$ cat src/rtl/msdf_otf_converter.sv
// Converts a most-significant-digit-first radix-2 redundant digit stream to a
// two's-complement fraction using on-the-fly Q/QM conversion.
module msdf_otf_converter #(
  parameter int unsigned RADIX_MODE     = 8'd1,
  parameter string       ENCODING_MODE  = "signed-digit",
  parameter int unsigned ACCURATE_MAX   = 8'd8,
  parameter int unsigned DATA_LEN_WIDTH = 8'd5,
  parameter int unsigned DATA_WIDTH     = 8'd2
) (
  input  logic                      i_clk,
  input  logic                      i_rst,
  input  logic [DATA_LEN_WIDTH-1:0] i_cfg_len,
  output logic                      o_mbus_rrq,
  output logic [DATA_LEN_WIDTH-1:0] o_mbus_rlen,
  input  logic                      i_mbus_rready,
  input  logic [DATA_WIDTH-1:0]     i_mbus_rdata,
  input  logic                      i_mbus_rvalid,
  input  logic                      i_mbus_rlast,
  output logic [ACCURATE_MAX:0]     o_res_data,
  output logic [DATA_LEN_WIDTH-1:0] o_res_len,
  output logic                      o_res_valid,
  input  logic                      i_res_ready,
  output logic                      o_res_err,
  output logic                      o_busy
);

  localparam int unsigned               RW          = ACCURATE_MAX + 1;
  localparam logic [DATA_LEN_WIDTH-1:0] MAX_LEN     = DATA_LEN_WIDTH'(ACCURATE_MAX);
  localparam bit                        BORROW_SAVE = (ENCODING_MODE == "borrow-save");
  // Only radix-2 digits are understood; any other radix never consumes digits.
  localparam bit                        RADIX_OK    = (RADIX_MODE == 1);

  typedef enum logic [1:0] {S_IDLE, S_REQ, S_RECV, S_OUT} state_t;

  state_t                    state_q;
  logic [RW-1:0]             q_q, qm_q;
  logic [DATA_LEN_WIDTH-1:0] cnt_q;
  logic                      err_q;
  logic [DATA_LEN_WIDTH-1:0] rlen_q;
  logic [RW-1:0]             res_data_q;
  logic [DATA_LEN_WIDTH-1:0] res_len_q;
  logic                      res_err_q;
  logic                      res_valid_q;

  logic                      dig_pos, dig_neg, dig_bad;
  logic [RW-1:0]             q_d, qm_d;
  logic [DATA_LEN_WIDTH-1:0] cnt_d;
  logic                      err_d;
  logic [RW-1:0]             res_shifted;

  always_comb begin
    dig_pos = 1'b0;
    dig_neg = 1'b0;
    dig_bad = 1'b0;
    if (BORROW_SAVE) begin
      case (i_mbus_rdata[1:0])
        2'b01:   dig_pos = 1'b1;
        2'b11:   dig_neg = 1'b1;
        2'b10:   dig_bad = 1'b1;
        default: ;
      endcase
    end else begin
      case (i_mbus_rdata[1:0])
        2'b10:   dig_pos = 1'b1;
        2'b01:   dig_neg = 1'b1;
        default: ;
      endcase
    end
  end

  // Next Q/QM/count for the current digit; digits past the fraction width only flag err.
  always_comb begin
    q_d   = q_q;
    qm_d  = qm_q;
    cnt_d = cnt_q;
    err_d = err_q | dig_bad;
    if (cnt_q < MAX_LEN) begin
      cnt_d = cnt_q + DATA_LEN_WIDTH'(1);
      if (dig_pos) begin
        q_d  = {q_q[RW-2:0], 1'b1};
        qm_d = {q_q[RW-2:0], 1'b0};
      end else if (dig_neg) begin
        q_d  = {qm_q[RW-2:0], 1'b1};
        qm_d = {qm_q[RW-2:0], 1'b0};
      end else begin
        q_d  = {q_q[RW-2:0], 1'b0};
        qm_d = {qm_q[RW-2:0], 1'b1};
      end
    end else begin
      err_d = 1'b1;
    end
    res_shifted = q_d << (MAX_LEN - cnt_d);
  end

  always_ff @(posedge i_clk or posedge i_rst) begin
    if (i_rst) begin
      state_q     <= S_IDLE;
      q_q         <= '0;
      qm_q        <= '1;
      cnt_q       <= '0;
      err_q       <= 1'b0;
      rlen_q      <= '0;
      res_data_q  <= '0;
      res_len_q   <= '0;
      res_err_q   <= 1'b0;
      res_valid_q <= 1'b0;
    end else begin
      case (state_q)
        S_IDLE: begin
          if (i_mbus_rready) begin
            state_q <= S_REQ;
            rlen_q  <= i_cfg_len;
            q_q     <= '0;
            qm_q    <= '1;
            cnt_q   <= '0;
            err_q   <= 1'b0;
          end
        end
        S_REQ: state_q <= S_RECV;
        S_RECV: begin
          if (i_mbus_rvalid && RADIX_OK) begin
            q_q   <= q_d;
            qm_q  <= qm_d;
            cnt_q <= cnt_d;
            err_q <= err_d;
            if (i_mbus_rlast) begin
              state_q     <= S_OUT;
              res_data_q  <= res_shifted;
              res_len_q   <= cnt_d;
              res_err_q   <= err_d;
              res_valid_q <= 1'b1;
            end
          end
        end
        S_OUT: begin
          if (i_res_ready) begin
            state_q     <= S_IDLE;
            res_valid_q <= 1'b0;
          end
        end
        default: state_q <= S_IDLE;
      endcase
    end
  end

  assign o_mbus_rrq  = (state_q == S_REQ);
  assign o_mbus_rlen = rlen_q;
  assign o_res_data  = res_data_q;
  assign o_res_len   = res_len_q;
  assign o_res_err   = res_err_q;
  assign o_res_valid = res_valid_q;
  assign o_busy      = (state_q != S_IDLE);

endmodule
$ cat config.mk
export PLATFORM = ihp-sg13g2
export DESIGN_NAME = msdf_otf_converter
export DESIGN_NICKNAME = d
export VERILOG_FILES = /design/src/rtl/msdf_otf_converter.sv
export SDC_FILE = /design/constraint.sdc
export NUM_CORES = 1
export LEC_CHECK = 0
export BUFFER_PORTS_ARGS = -buffer_cell sg13g2_buf_2
export CAP_MARGIN = 10
export CORE_MARGIN = 35
export CORE_UTILIZATION = 60
export CTS_BUF_LIST = sg13g2_buf_4
export DETAILED_ROUTE_END_ITERATION = 7
export PLACE_DENSITY = 0.81
export SLEW_MARGIN = 25
export SYNTH_ARGS = -nofsm -noshare
export SYNTH_HDL_FRONTEND = slang
export SYNTH_SLANG_ARGS = --single-unit
export TNS_END_PERCENT = 50
$ cat constraint.sdc
create_clock -name i_clk -period 1.8 [get_ports i_clk]
set_input_delay 0.36 -clock i_clk [delete_from_list [all_inputs] [get_ports i_clk]]
set_output_delay 0.36 -clock i_clk [all_outputs]
set_load 0.005 [all_outputs]
* Word level (Yosys, flattened, before mapping)
Index checks and enable logic that the tools add are counted.
** Word-level totals
- Register bits :: 46
- Logic and storage cells :: 65
- Output and inout bits :: 23
- Input port bits :: 13
** Operators by class
- Equal/unequal tests :: 10
- Reductions and logical operators :: 10
- Magnitude comparators :: 1
- Shift-type cells :: 1
- Multiplexer cells :: 31
- Add/subtract/negate cells :: 2
** Operators by type and width (count)
- $mux 9 :: 5
- $mux 8 :: 4
- $pmux 9 s2 :: 1
- $pmux 8 s2 :: 1
- $mux 5 :: 3
- $reduce_and 4->1 :: 3
- $ne 2x2->1 const B :: 5
- $pmux 5 s2 :: 1
- $mux 1 :: 9
- $shl 9x5->9 :: 1
- $mux 2 :: 4
- $pmux 2 s4 :: 1
- $eq 2x2->1 const B :: 3
- $reduce_and 3->1 :: 2
- $reduce_bool 2->1 :: 3
- $add 5x1->5 const B :: 1
- $lt 5x4->1 const B :: 1
- $sub 4x5->5 const A :: 1
- $eq 2x1->1 const B :: 2
- $pmux 1 s2 :: 2
- $logic_not 2->1 :: 1
- $reduce_and 2->1 :: 1

* Logic depth before layout (Yosys ltp)
- Depth after elaboration :: 7
- Mapped depth :: 9

* Least setup slack after synthesis
No wires, ideal clock.
- Path type :: in2reg
- Start point :: input port i_mbus_rdata[1]
- End point :: register res_data_q[8], in the netlist o_res_data[8]
- Setup slack :: 0.534 ns
- Cell stages on the path :: 7
- Data arrival time :: 1.127 ns
- Buffers on the path :: 1
- Cell sequence :: nand2b_1 > buf_8 > mux4_1 > mux2_2 > and2_1 > o21ai_1 > a221oi_1
** On the way
- Word-level cells in the longest chain between the ends :: 6
** RTL lines
- start, declared :: line 16 : input logic [DATA_WIDTH-1:0] i_mbus_rdata,
- $eq 2x1->1 :: line 63 : case (i_mbus_rdata[1:0])
- $mux 1 :: line 63
- $mux 9 :: line 82 : end else if (dig_neg) begin
- $mux 9 * :: line 79 : if (dig_pos) begin
- $mux 9 * :: line 77 : if (cnt_q < MAX_LEN) begin
- $shl 9x5->9 * :: line 92 : res_shifted = q_d << (MAX_LEN - cnt_d);
- end signal, assigned :: line 128 : res_data_q <= res_shifted;
- end, declared :: line 40 : logic [RW-1:0] res_data_q;
Every way passes the cells marked *; elsewhere a longest branch is shown, timed or not.
A chain may end at the register's enable or synchronous reset.

* Worst setup path in the final report
- Start point :: register cnt_q[4]
- End point :: register res_data_q[8], in the netlist o_res_data[8]
** On the way
- Word-level cells in the longest chain between the ends :: 4
** RTL lines
- start, declared :: line 37 : logic [DATA_LEN_WIDTH-1:0] cnt_q;
- start signal, assigned :: line 124 : cnt_q <= cnt_d;
- $add 5x1->5 / $lt 5x4->1 (equally long branches) :: line 78, 77
- $mux 5 :: line 77
- $sub 4x5->5 :: line 92
- $shl 9x5->9 * :: line 92
Marked as above.

==> impl_metrics.json <==
{
  "drv_cap": 0,
  "final_cell_count_no_fill": 409,
  "yosys_warnings": 1,
  "syn_inst": 350,
  "outcome": "complete, no violations",
  "hold_path_class": "reg2reg",
  "reg2regPathDepth": 7,
  "grt.overflow.total": 0,
  "min_from": "o_res_len[1]",
  "ir_drop_v": 0.00512,
  "cp-end-kind": "flip-flop",
  "drtIter0Drc": 212,
  "placed_area_um2": 5610,
  "viasPerCell": 6.61,
  "numPortBuffers": 35,
  "path_class": "reg2reg",
  "clock-sinks": 46,
  "drtAntennaViolNets": 0,
  "hold_ws_ns": 0.285,
  "clk_latency_ns": 0.23,
  "slew_headroom_pct": 84.6,
  "antenna_found_initial": 0,
  "ios": 36,
  "routedWlPerCell_um": 26.5,
  "clk_pin_slew_ns": 0.05,
  "reg2reg_slack_ns": 0.32,
  "chipWidth_um": 164,
  "hold_depth": 2,
  "cpMaxStageDelayCell": "dfrbpq_1",
  "postCtsSetupRepairBufs": 0,
  "p_leak_nw": 205,
  "finalSetupViolations": 0,
  "rsz0062_at_grt": "false",
  "yosysSeqAreaShare_pct": 42.3,
  "gp_congestion": 0.507,
  "grt_pass1_wl_mm": 17.1,
  "fin_skew_ns": 0.00602,
  "core_area_um2": 8530,
  "arrival_ns": 1.57,
  "tightest_slew_ns": 0.386,
  "syn_nets": 363,
  "p_per_area_nw_per_um2": 749,
  "start_util_pct": 62.4,
  "synth_area_per_cell_um2": 15.2,
  "reg2reg_from": "cnt_q[4]",
  "rows": 24,
  "crit_required_ns": 1.89,
  "critPathMaxFanout": 7,
  "finalCriticalPeriod_ns": 1.48,
  "cts_hold_buffers": 0,
  "cts_tree": "done",
  "grt_max_degree": 9,
  "drc_errors": 0,
  "synth_top_area_cell": "dfrbpq_1",
  "dieArea_um2": 27000,
  "clockBufferDepth": 2,
  "post-place-cells": 398,
  "synth_seq_cells": 46,
  "cts-resized-gates": 0,
  "synth_top_area_share_pct": 42.3,
  "vias": 2705,
  "track_usage_pct": 5.56,
  "syn2layout_area_growth_pct": 7.90,
  "slew_violations": 0,
  "drv_fanout": 0,
  "hpwl_mm": 8.60,
  "ys_types": 36,
  "cpPeakStageDelay_ns": 0.24,
  "final_net_count": 422,
  "drt_wl_total_mm": 10.9,
  "final-hold-violation-count": 0,
  "total_power_mw": 4.31,
  "cp_cell_sequence": "nor2_2 > buf_1 > buf_1 > a22oi_1 > nor3_1 > o21ai_1 > a221oi_1",
  "timing.rr.end": "o_res_data[8]",
  "layout_common_cells": "dfrbpq_1, o21ai_1, buf_2",
  "diodes": 0,
  "dieHeight_um": 164,
  "layout-drive-gt1-share_pct": 14.9,
  "numCtsBuffers": 9,
  "syn_area_um2": 5330,
  "critPathMostFrequentCell": "buf_1",
  "htree_levels": 3,
  "holdPathEnd": "o_res_len[1]",
  "max_freq_ghz": 0.675,
  "drtPass1Iterations": 4,
  "synthTopCellsByArea": "dfrbpq_1, o21ai_1, nand2_1, mux2_1, a21oi_1",
  "cp-start-kind": "flip-flop",
  "setup_tns_ns": 0,
  "ctsRootBufferMaster": "buf_4",
  "taps": 0,
  "final_area_um2": 5750,
  "mostFrequentLayoutCell": "dfrbpq_1",
  "post-route-period-util_pct": 82.3,
  "grt_pass1_vias": 2683
}
worst max-delay path: cells and delay by family (launching register included):
family	cells	cell delay (ns)
AND/OR/NAND/NOR	2	0.38
AO/OA/AOI/OAI	3	0.38
buffers and inverters	2	0.34
flip-flops	1	0.24
cell type report:
class / instances / area (µm²)
multi-input cells: 257 / 2620
inverters: 25 / 138
fillers: 425 / 2790
repair buffers: 70 / 599
flip-flops and latches: 46 / 2250
clock buffers: 9 / 131
clock inverters: 2 / 10.9
synth_stat cells:
cell,n
mux4_1,2
nand4_1,1
a21o_1,15
a221oi_1,11
xor2_1,1
buf_4,8
and2_1,6
mux2_2,1
buf_8,6
nand3_1,5
nor2_2,2
nor3_1,13
a21oi_2,1
xnor2_1,4
a22oi_1,9
or2_1,4
dfrbpq_1,46
a21oi_1,25
nor2_1,30
or3_1,2
nor4_1,3
nor2b_1,12
nand2_2,2
o21ai_1,43
nand2_1,40
nor2b_2,2
nand2b_2,1
inv_1,24
and3_1,1
nand3b_1,1
nand2b_1,4
buf_2,2
inv_2,1
mux2_1,14
and4_1,2
buf_1,6
power breakdown:
part | switching, mW | internal, mW
sequential | 0.212 | 1.94
combinational | 0.988 | 0.755
clock | 0.229 | 0.187
metal layers:
layer	GRT usage [%]	up-vias	routed length, µm
Metal4	0	6	574
Metal2	13.6	1229	5200
Metal1	-	1373	-
Metal3	9.15	97	5020
Metal5	0	-	61
worst max path at each step:
stage	slack, ns	to	cells after the start	startpoint
global placement	0.31	o_res_data[7]	8	i_mbus_rdata[1]
floorplan	0.43	cnt_q[0]	1	i_rst
finish	0.32	o_res_data[8]	7	cnt_q[4]
global route	0.20	o_res_data[5]	7	cnt_q[4]
CTS	0.34	o_res_data[5]	7	cnt_q[4]
detailed placement	0.25	o_res_data[5]	8	i_mbus_rdata[1]
sequential cells by signal, summed over array words and instances, names as in the netlist:
signal and cells:
cnt_q 5, err_q 1, o_mbus_rlen 5, o_res_data 9, o_res_err 1, o_res_len 5, o_res_valid 1, q_q 9
qm_q 8, state_q 2
stage by stage:
stage	setup WS, ns	utilization (%)
2_1_floorplan	0.429	-
3_3_place_gp	0.310	65.7
3_5_place_dp	0.245	65.7
4_1_cts	0.337	67.3
5_1_grt	0.199	67.3
6_report	0.319	67.3
cells by family after synthesis:
logic type	after synthesis	share of synthesized area, %
AOI/OAI and AO/OA	104	20.3
xor gates and xnor gates	5	1.36
buffers and inverters	47	8.58
DFF	46	42.3
muxes	17	6.57
and+or+nand+nor	131	20.9
Note: power is estimated with default switching activity, not from simulation.
